## config.mk

```make
export PLATFORM = ihp-sg13g2
export DESIGN_NAME = fmrv32im_div_ctrl
export DESIGN_NICKNAME = d
export VERILOG_FILES = /design/src/rtl/fmrv32im_div_pkg.sv /design/src/rtl/fmrv32im_div_fast.sv /design/src/rtl/fmrv32im_div_ctrl.sv
export SDC_FILE = /design/constraint.sdc
export NUM_CORES = 1
export LEC_CHECK = 0
export ABC_AREA = 1
export BUFFER_PORTS_ARGS = -buffer_cell sg13g2_buf_2
export CORE_ASPECT_RATIO = 0.5
export CORE_MARGIN = 20
export CORE_UTILIZATION = 60
export DETAILED_ROUTE_END_ITERATION = 12
export PLACE_DENSITY_LB_ADDON = 0.2
export SYNTH_ARGS = -nofsm -noshare
export SYNTH_HDL_FRONTEND = slang
export SYNTH_SLANG_ARGS = --single-unit
```

## constraint.sdc

```tcl
create_clock -name CLK -period 1.9 [get_ports CLK]
set_input_delay 0.095 -clock CLK [delete_from_list [all_inputs] [get_ports CLK]]
set_output_delay 0.095 -clock CLK [all_outputs]
set_load 0.01 [all_outputs]
```

## src/rtl/fmrv32im_div_pkg.sv

```systemverilog
// Shared types and constants for the divide/remainder issue controller.
//   div_op_t   : RV32IM divide-class operation, encoding matches REQ_OP
//   state_t    : controller sequencing states
//   DIV_ZERO_Q : quotient returned for a zero divisor
//   INT_MIN    : most negative 32-bit signed value
package fmrv32im_div_pkg;

    typedef enum logic [1:0] {
        DIV  = 2'd0,
        DIVU = 2'd1,
        REM  = 2'd2,
        REMU = 2'd3
    } div_op_t;

    typedef enum logic [2:0] {
        S_IDLE  = 3'd0,
        S_ISSUE = 3'd1,
        S_WAIT  = 3'd2,
        S_CAP   = 3'd3,
        S_RESP  = 3'd4,
        S_DRAIN = 3'd5
    } state_t;

    localparam logic [31:0] DIV_ZERO_Q = 32'hFFFF_FFFF;
    localparam logic [31:0] INT_MIN    = 32'h8000_0000;

endpackage

```

## src/rtl/fmrv32im_div_fast.sv

```systemverilog
// Combinational detector for divide cases with an architecturally fixed
// result, so they never need the multi-cycle divider.
//   op   in  : requested operation
//   rs1  in  : dividend
//   rs2  in  : divisor
//   hit  out : request resolves locally
//   data out : local result, valid when hit=1
module fmrv32im_div_fast
    import fmrv32im_div_pkg::*;
(
    input  div_op_t     op,
    input  logic [31:0] rs1,
    input  logic [31:0] rs2,
    output logic        hit,
    output logic [31:0] data
);

    logic ovf;

    // Signed overflow only exists for INT_MIN / -1.
    assign ovf = (rs1 == INT_MIN) && (rs2 == '1);

    always_comb begin
        hit  = 1'b0;
        data = '0;
        if (rs2 == '0) begin
            hit  = 1'b1;
            data = ((op == DIV) || (op == DIVU)) ? DIV_ZERO_Q : rs1;
        end else if (ovf && (op == DIV)) begin
            hit  = 1'b1;
            data = INT_MIN;
        end else if (ovf && (op == REM)) begin
            hit  = 1'b1;
            data = '0;
        end
    end

endmodule

```

## src/rtl/fmrv32im_div_ctrl.sv

```systemverilog
// Issue/return sequencer between the execute stage and the multi-cycle
// divider. Resolves special cases locally, serves repeats from a one-entry
// result cache, otherwise pulses the divider and returns its result.
//   REQ_*      : request handshake, op, operands and destination index
//   FLUSH      : discard in-flight request and any pending result
//   DIV_INST_* : one-cycle start pulses; DIV_RS1/DIV_RS2 operands
//   DIV_WAIT/DIV_READY/DIV_RD : divider status and result
//   RES_*      : result handshake, data and destination index
module fmrv32im_div_ctrl
    import fmrv32im_div_pkg::*;
#(
    parameter int unsigned FAST_EN  = 1,
    parameter int unsigned CACHE_EN = 1
) (
    input  logic        RST_N,
    input  logic        CLK,
    input  logic        REQ_VALID,
    output logic        REQ_READY,
    input  logic [1:0]  REQ_OP,
    input  logic [31:0] REQ_RS1,
    input  logic [31:0] REQ_RS2,
    input  logic [4:0]  REQ_RD,
    input  logic        FLUSH,
    output logic        DIV_INST_DIV,
    output logic        DIV_INST_DIVU,
    output logic        DIV_INST_REM,
    output logic        DIV_INST_REMU,
    output logic [31:0] DIV_RS1,
    output logic [31:0] DIV_RS2,
    input  logic        DIV_WAIT,
    input  logic        DIV_READY,
    input  logic [31:0] DIV_RD,
    output logic        RES_VALID,
    input  logic        RES_READY,
    output logic [31:0] RES_DATA,
    output logic [4:0]  RES_RD
);

    state_t      state_q, state_d;
    logic        drain_rdy_q, drain_rdy_d;
    div_op_t     op_q, op_d;
    logic [31:0] rs1_q, rs1_d, rs2_q, rs2_d;
    logic [4:0]  rd_q, rd_d;
    logic [31:0] res_data_q, res_data_d;
    logic        cache_vld_q, cache_vld_d;
    div_op_t     cache_op_q, cache_op_d;
    logic [31:0] cache_rs1_q, cache_rs1_d, cache_rs2_q, cache_rs2_d;
    logic [31:0] cache_data_q, cache_data_d;

    div_op_t     req_op;
    logic        fast_hit_raw, fast_hit, cache_hit, accept, pulse;
    logic [31:0] fast_data;

    assign req_op = div_op_t'(REQ_OP);

    fmrv32im_div_fast u_fast (
        .op   (req_op),
        .rs1  (REQ_RS1),
        .rs2  (REQ_RS2),
        .hit  (fast_hit_raw),
        .data (fast_data)
    );

    assign fast_hit  = (FAST_EN != 0) && fast_hit_raw;
    assign cache_hit = (CACHE_EN != 0) && cache_vld_q && (cache_op_q == req_op)
                       && (cache_rs1_q == REQ_RS1) && (cache_rs2_q == REQ_RS2);
    assign accept    = REQ_VALID && (state_q == S_IDLE) && !FLUSH;
    assign pulse     = (state_q == S_ISSUE) && !DIV_WAIT;

    always_ff @(posedge CLK or negedge RST_N) begin
        if (!RST_N) begin
            state_q      <= S_IDLE;
            drain_rdy_q  <= 1'b0;
            op_q         <= DIV;
            rs1_q        <= '0;
            rs2_q        <= '0;
            rd_q         <= '0;
            res_data_q   <= '0;
            cache_vld_q  <= 1'b0;
            cache_op_q   <= DIV;
            cache_rs1_q  <= '0;
            cache_rs2_q  <= '0;
            cache_data_q <= '0;
        end else begin
            state_q      <= state_d;
            drain_rdy_q  <= drain_rdy_d;
            op_q         <= op_d;
            rs1_q        <= rs1_d;
            rs2_q        <= rs2_d;
            rd_q         <= rd_d;
            res_data_q   <= res_data_d;
            cache_vld_q  <= cache_vld_d;
            cache_op_q   <= cache_op_d;
            cache_rs1_q  <= cache_rs1_d;
            cache_rs2_q  <= cache_rs2_d;
            cache_data_q <= cache_data_d;
        end
    end

    // drain_rdy marks that DIV_READY has been seen; the following cycle
    // carries the discarded DIV_RD, after which the divider is idle again.
    always_comb begin
        state_d     = state_q;
        drain_rdy_d = 1'b0;
        case (state_q)
            S_IDLE:
                if (accept) state_d = (fast_hit || cache_hit) ? S_RESP : S_ISSUE;
            S_ISSUE:
                if (FLUSH)      state_d = pulse ? S_DRAIN : S_IDLE;
                else if (pulse) state_d = S_WAIT;
            S_WAIT:
                if (FLUSH) begin
                    state_d     = S_DRAIN;
                    drain_rdy_d = DIV_READY;
                end else if (DIV_READY) begin
                    state_d = S_CAP;
                end
            S_CAP:
                if (FLUSH) begin
                    state_d     = S_DRAIN;
                    drain_rdy_d = 1'b1;
                end else begin
                    state_d = S_RESP;
                end
            S_RESP:
                if (FLUSH || RES_READY) state_d = S_IDLE;
            S_DRAIN:
                if (drain_rdy_q) state_d = S_IDLE;
                else             drain_rdy_d = DIV_READY;
            default:
                state_d = S_IDLE;
        endcase
    end

    always_comb begin
        op_d         = op_q;
        rs1_d        = rs1_q;
        rs2_d        = rs2_q;
        rd_d         = rd_q;
        res_data_d   = res_data_q;
        cache_vld_d  = cache_vld_q;
        cache_op_d   = cache_op_q;
        cache_rs1_d  = cache_rs1_q;
        cache_rs2_d  = cache_rs2_q;
        cache_data_d = cache_data_q;
        if (accept) begin
            op_d  = req_op;
            rs1_d = REQ_RS1;
            rs2_d = REQ_RS2;
            rd_d  = REQ_RD;
            if (fast_hit)       res_data_d = fast_data;
            else if (cache_hit) res_data_d = cache_data_q;
        end
        if ((state_q == S_CAP) && !FLUSH) begin
            res_data_d   = DIV_RD;
            cache_vld_d  = 1'b1;
            cache_op_d   = op_q;
            cache_rs1_d  = rs1_q;
            cache_rs2_d  = rs2_q;
            cache_data_d = DIV_RD;
        end
    end

    always_comb begin
        REQ_READY     = (state_q == S_IDLE);
        RES_VALID     = (state_q == S_RESP) && !FLUSH;
        RES_DATA      = res_data_q;
        RES_RD        = rd_q;
        DIV_RS1       = rs1_q;
        DIV_RS2       = rs2_q;
        DIV_INST_DIV  = pulse && (op_q == DIV);
        DIV_INST_DIVU = pulse && (op_q == DIVU);
        DIV_INST_REM  = pulse && (op_q == REM);
        DIV_INST_REMU = pulse && (op_q == REMU);
    end

endmodule
```

Word-level counts from Yosys, hierarchy flattened
Index checks and enable logic that the tools add are counted.
- word-level logic and storage cells: 85
- memories kept: 0
- output and inout bits: 107
- bits of input ports: 110
- memory bits (writable): 0
- bits in latches: 0
- ROM bits: 0
- flip-flop bits (word level): 206
- add/subtract/negate cells: 0
- $lt $le $gt $ge: 0
- shifts and indexed selects: 0
- $mul: 0
- div/mod/pow operators: 0
- reductions and logical operators: 28
- bitwise operators: 0
- equality and inequality tests: 20
- muxes and demuxes: 25
- operator list (cell ; number):
    $mux W32 ; 7
    $eq A32 B32 Y1 ; 2
    $eq A32 B32 Y1 const B ; 2
    $logic_not A32 Y1 ; 1
    $mux W3 ; 9
    $pmux W3 S6 ; 1
    $logic_and A1 B1 Y1 ; 15
    $mux W1 ; 7
    $eq A2 B2 Y1 const B ; 3
    $eq A3 B2 Y1 const B ; 2
    $eq A3 B3 Y1 const B ; 2
    $ne A3 B3 Y1 const B ; 2
    $reduce_and A5 Y1 ; 1
    $eq A2 B1 Y1 const B ; 2
    $logic_not A2 Y1 ; 2
    $ne A2 B2 Y1 const B ; 2
    $eq A3 B1 Y1 const B ; 1
    $logic_not A3 Y1 ; 1
    $logic_or A1 B1 Y1 ; 3
    $pmux W1 S3 ; 1
    $reduce_bool A3 Y1 ; 1
    $eq A2 B2 Y1 ; 1
    $logic_not A1 Y1 ; 2
    $ne A2 B1 Y1 const B ; 1
    2 further kinds ; 2

Depth between registers and ports, before layout
Gate-level depths: netlist (run 1).
- depth in word-level cells: 10
- mapped depth: 16
- gate-level depth less buffers: 14

Hierarchy
From an unflattened synthesis (run 1), not the netlist that was laid out.
- cell total of the unflattened synthesis: 1186
- area, all modules: 19762.2 sq um
- modules (own cells, without submodules) (module ; area an instance (sq um) ; seq. area each (sq um) ; cells each ; times used):
    fmrv32im_div_ctrl ; 18142.0 ; 10091.7 ; 1026 ; 1
    fmrv32im_div_fast ; 1620.3 ; 0.0 ; 160 ; 1

Worst setup path before layout (run 1)
No wires, ideal clock.
- path type: register to register
- from: register cache_rs2_q[21]
- to: register res_data_q[10] (netlist: RES_DATA[10])
- setup time: 0.118 ns
- data required time: 1.782 ns
- clock period less this slack: 1.176 ns
- slack: 0.724 ns
- stages on the path, launching flop included: 17
- path buffers: 2
- arrival: 1.058 ns
- cells stage by stage: dfrbpq_1 -> inv_1 -> nand2_1 -> nand2_1 -> nor2_2 -> nand2_1 -> nor2_2 -> nand2_1 -> nor3_2 -> nand2_2 -> nand2_2 -> nand2_2 -> buf_4 -> nand2_2 -> buf_8 -> nand2_2 -> nand2_2
- longest elaborated chain between the ends: 4
- RTL lines (what ; line ; RTL):
    start, declared ; fmrv32im_div_ctrl.sv:47 ; logic [31:0] cache_rs1_q, cache_rs1_d, cache_rs2_q, cache_rs2_d;
    start signal, assigned ; fmrv32im_div_ctrl.sv:95 ; cache_rs2_q <= cache_rs2_d;
    $eq A32 B32 Y1 ; fmrv32im_div_ctrl.sv:66 ; && (cache_rs1_q == REQ_RS1) && (cache_rs2_q == REQ_RS2);
    $logic_and A1 B1 Y1 ; fmrv32im_div_ctrl.sv:66 ;
    $reduce_bool A3 Y1 (no line) ; -- ;
    $reduce_and A2 Y1 (no line) ; -- ;
    end signal, assigned ; fmrv32im_div_ctrl.sv:91 ; res_data_q <= res_data_d;
    end, declared ; fmrv32im_div_ctrl.sv:44 ; logic [31:0] res_data_q, res_data_d;
No other way between the ends.
A chain may end at the register's enable or synchronous reset.

Worst setup path after layout (run 1)
- from: input REQ_RS2[14]
- to: register res_data_q[3] (netlist: RES_DATA[3])
- longest elaborated chain between the ends: 9
- elaborated cells between the ends (all ways): 16
- those cells by class: eq/ne: 2; mux: 7; reduce/logical: 7
- RTL lines (what ; line ; RTL):
    start, declared ; fmrv32im_div_ctrl.sv:21 ; input logic [31:0] REQ_RS2,
    $eq A32 B32 Y1 ; fmrv32im_div_fast.sv:21 ; assign ovf = (rs1 == INT_MIN) && (rs2 == '1);
    $logic_and A1 B1 Y1 ; fmrv32im_div_fast.sv:21 ;
    $logic_and A1 B1 Y1 ; fmrv32im_div_fast.sv:32 ; end else if (ovf && (op == REM)) begin
    $mux W1 ; fmrv32im_div_fast.sv:32 ;
    $mux W1 ; fmrv32im_div_fast.sv:29 ; end else if (ovf && (op == DIV)) begin
    $mux W1 ; fmrv32im_div_fast.sv:26 ; if (rs2 == '0) begin
    $mux W32 ; fmrv32im_div_ctrl.sv:151 ; if (fast_hit) res_data_d = fast_data;
    $mux W32 ; fmrv32im_div_ctrl.sv:146 ; if (accept) begin
    $mux W32 ; fmrv32im_div_ctrl.sv:154 ; if ((state_q == S_CAP) && !FLUSH) begin
Several ways; a longest one is shown, not always the timed one. The select of a mux whose other input is x is not followed.

==> impl_metrics.tcl, run 1 <==
set metrics [dict create \
    worstPathArrival_ns 1.91 \
    worstMarginPinSlew_ns 0.293 \
    synthToLayoutAreaGrowth_pct 21.9 \
    grt_pass1_vias 9464 \
    coreArea_mm2 0.0303 \
    crit_buf_inv 4 \
    slew_violations 0 \
    fin_skew_ns 0.0104 \
    clk_pin_slew_ns 0.03 \
    synth_seq_cells 206 \
    critPathMaxStageDelay_ns 0.36 \
    reg2reg_depth 11 \
    muxShareOfSynthArea_pct 7.20 \
    gp_congestion 0.511 \
    ys_seq_area_share_pct 53.4 \
    vias_per_cell 6.25 \
    syn_nets 1258 \
    start_kind "input pin" \
    clock-root-buffer "buf_8" \
    cts_buffer_depth 3 \
    die_h_um 166 \
    crit_chain "dlygate4sd3_1 > buf_2 > inv_2 > nor2_1 > nor3_1 > nand2_1 > nor2_1 > nand2_1 > nor2_2 > nand2_2 > nand2_2 > nand2_2 > nand2_2 > buf_1 > nand2_2 > nand2_2" \
    endpoint_kind "flip-flop" \
    holdPathEnd "cache_data_q[16]" \
    synth_xor_area_share_pct 1.92 \
    crit_top_cell "nand2_2" \
    first_iter_violations 549 \
    final_antenna_net_count 0 \
    syn_area_mm2 0.0189 \
    worst-setup-path-type "input pin to flip-flop" \
    synth_simple_gate_area_share_pct 23.3 \
    post-route-period-util_pct 91.1 \
    fin_crit_ns 1.73 \
    required_ns 2.08 \
    dp_cells 1419 \
    metal4WireLength_um 1830 \
    fmax_mhz 578 \
    initial_core_util_pct 62.4 \
    postCtsHoldBufs 29 \
    ys_top_cells_by_area "dfrbpq_1 (53%), nand2_1 (9.9%), mux2_1 (7.2%), o21ai_1 (5.1%), nand2_2 (3.9%)" \
    cts_resized 0 \
    gr-total-overflow 0 \
    clock_latency_ns 0.30 \
    drive_gt1_share_pct 26.4 \
    cp_top_family "simple AND/OR/NAND/NOR gates" \
    setup_viol 0 \
    grt_pass1_wl_um 67500 \
    cts_inserted_buffers 31 \
    postCtsSetupRepairBufs 0 \
    leakage_nw 634 \
    num_vias 9283 \
    slowest_stage "dlygate4sd3_1" \
    fin_nets 1595 \
    power_density_mw_per_mm2 745 \
    grt.total_usage_pct 12.0 \
    cts-htree-levels 2 \
    drt_pass1_iterations 5 \
    synth_warnings 1 \
    r2r_start "state_q[0]" \
    hold_viol_final 0 \
    n_antenna_cell 0 \
    synth_cells 1148 \
    status "complete, no violations" \
    hold_path_depth 2 \
    peakVddDrop_uv 12700 \
    wl_metal3_um 19600 \
    boundaryPins 217 \
    synth_top_area_share_pct 53.4 \
    grt_max_degree 9 \
    drv_fanout 0 \
    stdcell_count 1486 \
    rsz0062_at_grt "false" \
    std_cell_rows 32 \
    synth_cell_type_count 27 \
    wirelength_um 45200 \
    drt-wirelength-per-cell_um 30.4 \
    tapCellCount 0 \
    regToRegEndpoint "cache_rs2_q[3]" \
    yosysTopAreaCell "dfrbpq_1" \
    synth_compound_area_share_pct 7.30 \
    hold_slack_ns 0.00329 \
    synth_comb_area_leader "simple AND/OR/NAND/NOR gates" \
    fin_setup_tns_ns 0 \
    port_buffers 216 \
    antenna_found_initial 0 \
    syn_avg_cell_area_um2 16.5 \
    r2r_slack_ns 0.20 \
    holdCritPathClass "input pin to flip-flop" \
    critical_path.max_fanout 8 \
    die_w_um 291 \
    cts_tree "done" \
    drv_cap 0 \
    drc 0 \
    numClockSinks 206 \
    drt-metal2-wl_um 23800 \
    slew_headroom_pct 88.3 \
    dp_hpwl_um 35500 \
    hp-start "DIV_RD[16]" \
    dieArea_mm2 0.0482 \
]
report_power, final:
group / switching, mW / total, mW / internal [mW]
combinational: 2.10 / 3.99 / 1.89
sequential: 0.874 / 9.60 / 8.72
clock: 1.26 / 3.59 / 2.32
cell families after synthesis:
family / after synthesis
and+or+nand+nor: 531
DFF: 206
buffers and inverters: 166
AOI/OAI and AO/OA: 145
muxes: 75
xor gates and xnor gates: 25
worst max path at each step:
stage                               start              to  slack (ns)  cells after the start
after floorplan           cache_rs2_q[21]    RES_DATA[10]        0.72                     16
after global placement        REQ_RS2[15]    RES_DATA[30]        0.29                     14
after detailed placement       state_q[0]  cache_rs2_q[3]        0.24                     11
after CTS                     REQ_RS2[14]     RES_DATA[3]        0.22                     16
after global routing          REQ_RS2[14]     RES_DATA[9]        0.08                     16
final                         REQ_RS2[14]     RES_DATA[3]        0.17                     16
metrics by stage:
stage	util [%]	area [um^2]	power, mW	setup slack, ns
3_3_place_gp	69.7	21100	13.4	0.289
3_5_place_dp	69.7	21100	13.5	0.241
5_1_grt	76.1	23100	17.9	0.0803
4_1_cts	75.9	23000	17.1	0.217
6_report	76.1	23100	17.2	0.170
2_1_floorplan	-	18900	11.7	0.724
routing by layer:
layer	global-route usage [%]	part of all wire [%]	vias up
Metal5	0	0.058	-
Metal1	-	-	4581
Metal2	31.0	53	4370
Metal3	18.7	43	326
Metal4	0	4.0	6
layout by cell type, fill, tap and decap left out:
cell           count
xor2_1            16
inv_1             52
nor3_2             1
inv_2             46
dfrbpq_1         206
nor2_1            70
and3_1             1
o21ai_1          107
a21oi_1            3
nand2b_1           4
nor2_2            13
inv_4              9
buf_1            108
nand3_1           80
nor2b_1            3
buf_16            28
nand2_2           68
a22oi_1           34
nor3_1            16
buf_8              5
a21o_1             1
xnor2_1            9
dlygate4sd3_1     33
nand2_1          258
nand4_1           15
nor4_1             2
mux2_1            75
buf_2            223
state kept, by name (all words and copies together), names as in the netlist:
name and count:
state_q 3, DIV_RS2 32, cache_rs2_q 32, cache_vld_q 1, drain_rdy_q 1, cache_data_q 32
cache_rs1_q 32, cache_op_q 2, RES_RD 5, DIV_RS1 32, op_q 2, RES_DATA 32
Yosys cell counts (all sizes together):
cell type	instances
nand3	80
nand4	15
a21o	1
o21ai	107
nand2b	4
mux2	75
nand2	326
buf	60
nor2	83
nor2b	3
dfrbpq	206
and3	1
xnor2	9
a21oi	3
nor4	2
a22oi	34
xor2	16
inv	106
nor3	17
area by class of cell:
cell class | count | area, um^2
inverters | 106 | 708
fillers | 1244 | 7250
flip-flops and latches | 206 | 10100
clock inverters | 1 | 7.26
multi-input cells | 776 | 7520
clock buffers | 33 | 1390
repair buffers | 364 | 3350
(Power assumes the default switching activity.)
==> run 2: changes to the inputs <==
--- a/config.mk
+++ b/config.mk
@@ -12,6 +12,7 @@
 export CORE_UTILIZATION = 60
 export DETAILED_ROUTE_END_ITERATION = 12
 export PLACE_DENSITY_LB_ADDON = 0.2
+export RECOVER_POWER = 100
 export SYNTH_ARGS = -nofsm -noshare
 export SYNTH_HDL_FRONTEND = slang
 export SYNTH_SLANG_ARGS = --single-unit
==> run 2 against run 1 <==
Core utilization decreased by 0.97 points. Combinational power fell by 5.8%. Largest cell class unchanged. Largest power group unchanged. Sequential power barely moved. Critical endpoint is now RES_DATA[2]. Setup slack worse by 0.032 ns.
==> impl_metrics.tcl, run 2 (synthesis results as in run 1) <==
set metrics [dict create \
    drive_gt1_share_pct 17.2 \
    crit_buf_inv 5 \
    grt.total_usage_pct 12.0 \
    fin_skew_ns 0.0143 \
    hold_path_depth 2 \
    slew_headroom_pct 86.5 \
    r2r_start "state_q[0]" \
    required_ns 2.08 \
    numClockSinks 206 \
    r2r_slack_ns 0.20 \
    place_ws_ns 0.241 \
    endpoint_kind "flip-flop" \
    die_h_um 166 \
    worst-setup-path-type "input pin to flip-flop" \
    initial_core_util_pct 62.4 \
    fin_setup_tns_ns 0 \
    coreArea_mm2 0.0303 \
    power_density_mw_per_mm2 743 \
    wirelength_um 45000 \
    boundaryPins 217 \
    worstMarginPinSlew_ns 0.340 \
    total_power_mw 16.9 \
    drv_fanout 0 \
    final_common_cell "nand2_1" \
    start_kind "input pin" \
    setup_ws_ns 0.137 \
    holdPathEnd "cache_data_q[16]" \
    slew_violations 0 \
    clock_latency_ns 0.30 \
    hp-start "DIV_RD[16]" \
    leakage_nw 633 \
    gp_congestion 0.511 \
    port_buffers 216 \
    fin_nets 1595 \
    die_w_um 291 \
    cp_top_family "simple AND/OR/NAND/NOR gates" \
    grt_max_degree 9 \
    peakVddDrop_uv 12600 \
    drv_cap 0 \
    regToRegEndpoint "RES_DATA[17]" \
    slowest_stage "dlygate4sd3_1" \
    num_vias 9246 \
    cts_inserted_buffers 31 \
    clock-root-buffer "buf_8" \
    critical_path.max_fanout 8 \
    dp_hpwl_um 35500 \
    cts_tree "done" \
    rsz0062_at_grt "false" \
    grt_pass1_wl_um 67500 \
    crit_top_cell "nand2_1" \
    drt-wirelength-per-cell_um 30.3 \
    status "complete, no violations" \
    clk_pin_slew_ns 0.03 \
    holdCritPathClass "input pin to flip-flop" \
    grt_pass1_vias 9464 \
    gr-total-overflow 0 \
    vias_per_cell 6.22 \
    worstPathArrival_ns 1.95 \
    tapCellCount 0 \
    synthToLayoutAreaGrowth_pct 20.4 \
    final_util_pct 75.1 \
    drc 0 \
    n_antenna_cell 0 \
    fin_crit_ns 1.76 \
    reg2reg_depth 12 \
    dieArea_mm2 0.0482 \
    drt_pass1_iterations 4 \
    crit_chain "dlygate4sd3_1 > buf_2 > inv_2 > nand4_1 > nor2_1 > nand2_1 > nor2_2 > inv_2 > nor2_1 > buf_1 > a22oi_1 > nand2_1 > nand2_1 > nand2_2" \
    hold_viol_final 0 \
    cts-htree-levels 2 \
    final_cell_mix "nand2_1 (280), buf_1 (222), dfrbpq_1 (206)" \
    first_iter_violations 501 \
    fmax_mhz 567 \
    critPathMaxStageDelay_ns 0.36 \
    final_antenna_net_count 0 \
    post-route-period-util_pct 92.8 \
    std_cell_rows 32 \
    cts_buffer_depth 3 \
    antenna_found_initial 0 \
    setup_viol 0 \
]
-- run 2: cell types whose count changed in the layout (fill, tap and decap cells not counted) --
cell     previous run  this run
buf_1             108       222
buf_2             223       109
nand2_1           258       280
nand2_2            68        46
nor2_1             70        72
nor2_2             13        11
-- run 2: power by group --
group	switching (mW)	total (mW)	internal [mW]
sequential	0.861	9.58	8.72
combinational	2.07	3.76	1.69
clock	1.25	3.58	2.32
-- run 2: per-layer routing --
metal | wire [um] | track usage [%] | vias to the layer above
Metal1 | - | - | 4586
Metal2 | 23800 | 31.0 | 4344
Metal3 | 19500 | 18.7 | 312
Metal4 | 1670 | 0 | 4
Metal5 | 68 | 0 | -
-- run 2: layout make-up --
type                    instances  area (um^2)
clock buffers                  33         1390
clock inverters                 1         7.26
fillers                      1309         7550
inverters                     106          708
multi-input cells             776         7430
flip-flops and latches        206        10100
repair buffers                364         3140
-- run 2: repair_timing --
action	CTS	global route
hold endpoints to repair	29	4
setup buffers	0	0
gates resized for setup	0	0
hold buffers	29	4
endpoints found under the setup margin	0	0
-- run 2: worst max path at each step --
stage                    start              to  slack, ns  cells past startpoint
2_1_floorplan  cache_rs2_q[21]    RES_DATA[10]       0.72                     16
3_3_place_gp       REQ_RS2[15]    RES_DATA[30]       0.29                     14
3_5_place_dp        state_q[0]  cache_rs2_q[3]       0.24                     11
4_1_cts            REQ_RS2[14]     RES_DATA[3]       0.22                     16
5_1_grt            REQ_RS2[23]     RES_DATA[3]       0.05                     14
6_report           REQ_RS2[23]     RES_DATA[2]       0.14                     14
-- run 2: worst reg2reg max path, stage by stage, from the launching register on --
cell	delay, ns
dfrbpq_1	0.19
inv_1	0.07
nor2_2	0.11
nand2_1	0.10
nor2_1	0.11
buf_2	0.15
buf_1	0.18
buf_1	0.17
buf_1	0.21
a22oi_1	0.13
nand2_1	0.06
nand2_1	0.08
nand2_2	0.04
-- run 2: stage by stage --
stage               instance area (um^2)  hold slack [ns]  std cells
finish                             22800          0.00562       1486
global route                       22800          -0.0118       1486
CTS                                23000         0.000254       1482
detailed placement                 21100            0.286       1419
global placement                   21100            0.282       1419
floorplan                          18900            0.192       1148
==> run 3: changes to the inputs <==
--- a/config.mk
+++ b/config.mk
@@ -5,11 +5,11 @@
 export SDC_FILE = /design/constraint.sdc
 export NUM_CORES = 1
 export LEC_CHECK = 0
-export ABC_AREA = 1
+export ABC_AREA = 0
 export BUFFER_PORTS_ARGS = -buffer_cell sg13g2_buf_2
 export CORE_ASPECT_RATIO = 0.5
 export CORE_MARGIN = 20
-export CORE_UTILIZATION = 60
+export CORE_UTILIZATION = 59
 export DETAILED_ROUTE_END_ITERATION = 12
 export PLACE_DENSITY_LB_ADDON = 0.2
 export RECOVER_POWER = 100
==> run 3 against run 2 <==
Register-to-register slack got worse by 0.13 ns. Sequential share of layout area up 2.9 points. Via count is 16% lower. Clock-buffer cell count is the same.
==> impl_metrics.tcl, run 3 <==
set metrics [dict create \
    critical_path.max_fanout 8 \
    clock-root-buffer "buf_8" \
    clk_pin_slew_ns 0.03 \
    synth_seq_cells 206 \
    cts_buffer_depth 3 \
    gr-total-overflow 0 \
    die_w_um 285 \
    drive_gt1_share_pct 13.6 \
    peakVddDrop_uv 22300 \
    reg2reg_depth 9 \
    final_cell_mix "buf_1 (221), dfrbpq_1 (206), mux2_1 (154)" \
    fin_setup_tns_ns 0 \
    drc 0 \
    yosysMostFrequentCell "dfrbpq_1" \
    dieArea_mm2 0.0462 \
    vias_per_cell 6.56 \
    gp_congestion 0.567 \
    synthToLayoutAreaGrowth_pct 21.1 \
    synth_top_area_share_pct 57.2 \
    coreArea_mm2 0.0286 \
    power_density_mw_per_mm2 772 \
    clock_latency_ns 0.30 \
    std_cell_rows 31 \
    dp_hpwl_um 34200 \
    synth_cells 858 \
    grt_pass1_wl_um 62900 \
    setup_viol 0 \
    tapCellCount 0 \
    wirelength_um 42900 \
    fin_nets 1297 \
    first_iter_violations 430 \
    cts_tree "done" \
    slew_headroom_pct 85.8 \
    drt_pass1_iterations 5 \
    final_common_cell "buf_1" \
    initial_core_util_pct 61.6 \
    worst-setup-path-type "flip-flop to flip-flop" \
    n_antenna_cell 0 \
    hold_viol_final 0 \
    worstMarginPinSlew_ns 0.355 \
    num_vias 7791 \
    holdCritPathClass "input pin to flip-flop" \
    slew_violations 0 \
    synth_cell_type_count 29 \
    final_util_pct 74.6 \
    fin_crit_ns 1.83 \
    ys_top_cells_by_area "dfrbpq_1 (57%), mux2_1 (16%), o21ai_1 (4.2%), a21oi_1 (3.4%), xor2_1 (3.3%)" \
    required_ns 2.08 \
    leakage_nw 613 \
    cts-htree-levels 2 \
    synth_commonest_cells "dfrbpq_1 (206), mux2_1 (154), o21ai_1 (81)" \
    r2r_slack_ns 0.07 \
    syn_avg_cell_area_um2 20.6 \
    drv_fanout 0 \
    syn_nets 968 \
    syn_area_mm2 0.0176 \
    cts_inserted_buffers 31 \
    grt_max_degree 9 \
    antenna_found_initial 0 \
    synth_warnings 1 \
    fmax_mhz 545 \
    final_antenna_net_count 0 \
    total_power_mw 16.5 \
    ys.flop_type "dfrbpq_1" \
    hold_path_depth 3 \
    grt.total_usage_pct 11.9 \
    boundaryPins 217 \
    fillers 1195 \
    drt-wirelength-per-cell_um 36.1 \
    grt_pass1_vias 8231 \
    endpoint_kind "flip-flop" \
    drv_cap 0 \
    port_buffers 216 \
    yosysTopAreaCell "dfrbpq_1" \
    ys_seq_area_share_pct 57.2 \
    numClockSinks 206 \
    start_kind "flip-flop" \
    die_h_um 162 \
    post-route-period-util_pct 96.5 \
    worstPathArrival_ns 2.01 \
    fin_skew_ns 0.00792 \
    status "complete, no violations" \
]
[run 3: cell types whose count changed in the layout (fill, tap and decap cells not counted), sizes merged, moves of 49 or more]
cell	previous run	this run
a21oi	3	66
inv	107	58
mux2	75	156
nand2	326	22
nand3	80	4
nor2	83	16
[run 3: logic make-up after synthesis]
| group | count (synthesis) | share of synthesized area [%] |
|---|---|---|
| AND/OR/NAND/NOR | 186 | 10.0 |
| XOR/XNOR | 43 | 3.54 |
| flip-flops | 206 | 57.2 |
| buffers and inverters | 106 | 4.64 |
| AO/OA/AOI/OAI | 161 | 8.54 |
| multiplexers | 156 | 16.1 |
[run 3: metal layers]
layer	routed length, um	part of all wire [%]	vias up	track usage (%)
Metal1	-	-	3823	-
Metal2	21900	51	3740	28.4
Metal3	19600	46	220	19.7
Metal4	1340	3.1	8	0.535
Metal5	82	0.19	-	0
[run 3: timing repair]
action / CTS / global route
gates resized for setup: 0 / 7
endpoints found under the hold margin: 5 / 0
endpoints found under the setup margin: 0 / 27
setup buffers: 0 / 6
hold buffers: 5 / 0
[run 3: area by class of cell]
cell class                 instances  area, um^2  share of cell area (%)
inverter                          57         310                    1.45
clock inverter                     1        7.26                  0.0340
clock buffer                      33        1390                    6.50
timing repair buffer             345        2810                    13.1
multi-input combinational        546        6760                    31.7
sequential                       206       10100                    47.2
[run 3: stage by stage]
step / hold slack [ns] / setup slack [ns] / cell area [um^2] / cells
finish: 0.0117 / 0.0656 / 21400 / 1188
detailed placement: 0.280 / 0.00821 / 20000 / 1143
global route: 0.00340 / -0.00255 / 21400 / 1188
CTS: 0.00364 / 0.00898 / 21500 / 1182
floorplan: 0.191 / 0.456 / 17600 / 858
global placement: 0.273 / 0.0591 / 20000 / 1142
[run 3: path summary, 6_finish.rpt]
path / startpoint / to
hold / removal: REQ_OP[0] / op_q[0]
setup reg to reg: state_q[1] / RES_DATA[14]
hold reg to reg: DIV_RS2[2] / DIV_RS2[2]
max in group asynchronous: RST_N / DIV_RS2[11]
min in group asynchronous: RST_N / cache_data_q[30]
setup / recovery: state_q[1] / RES_DATA[14]
[run 3: power breakdown]
group          switching (mW)  internal [mW]  total [mW]
logic                    1.70           1.77        3.47
registers               0.820           8.62        9.44
clock network            1.25           2.32        3.58
total                    3.78           12.7        16.5
[run 3: worst max-delay path: stages (launching register included)]
cell and delay, ns:
dfrbpq_1 0.26, buf_1 0.17, nor2b_1 0.19, nand2_1 0.26
buf_1 0.18, buf_1 0.10, buf_1 0.16, a21oi_1 0.16
o21ai_1 0.11, mux2_1 0.12
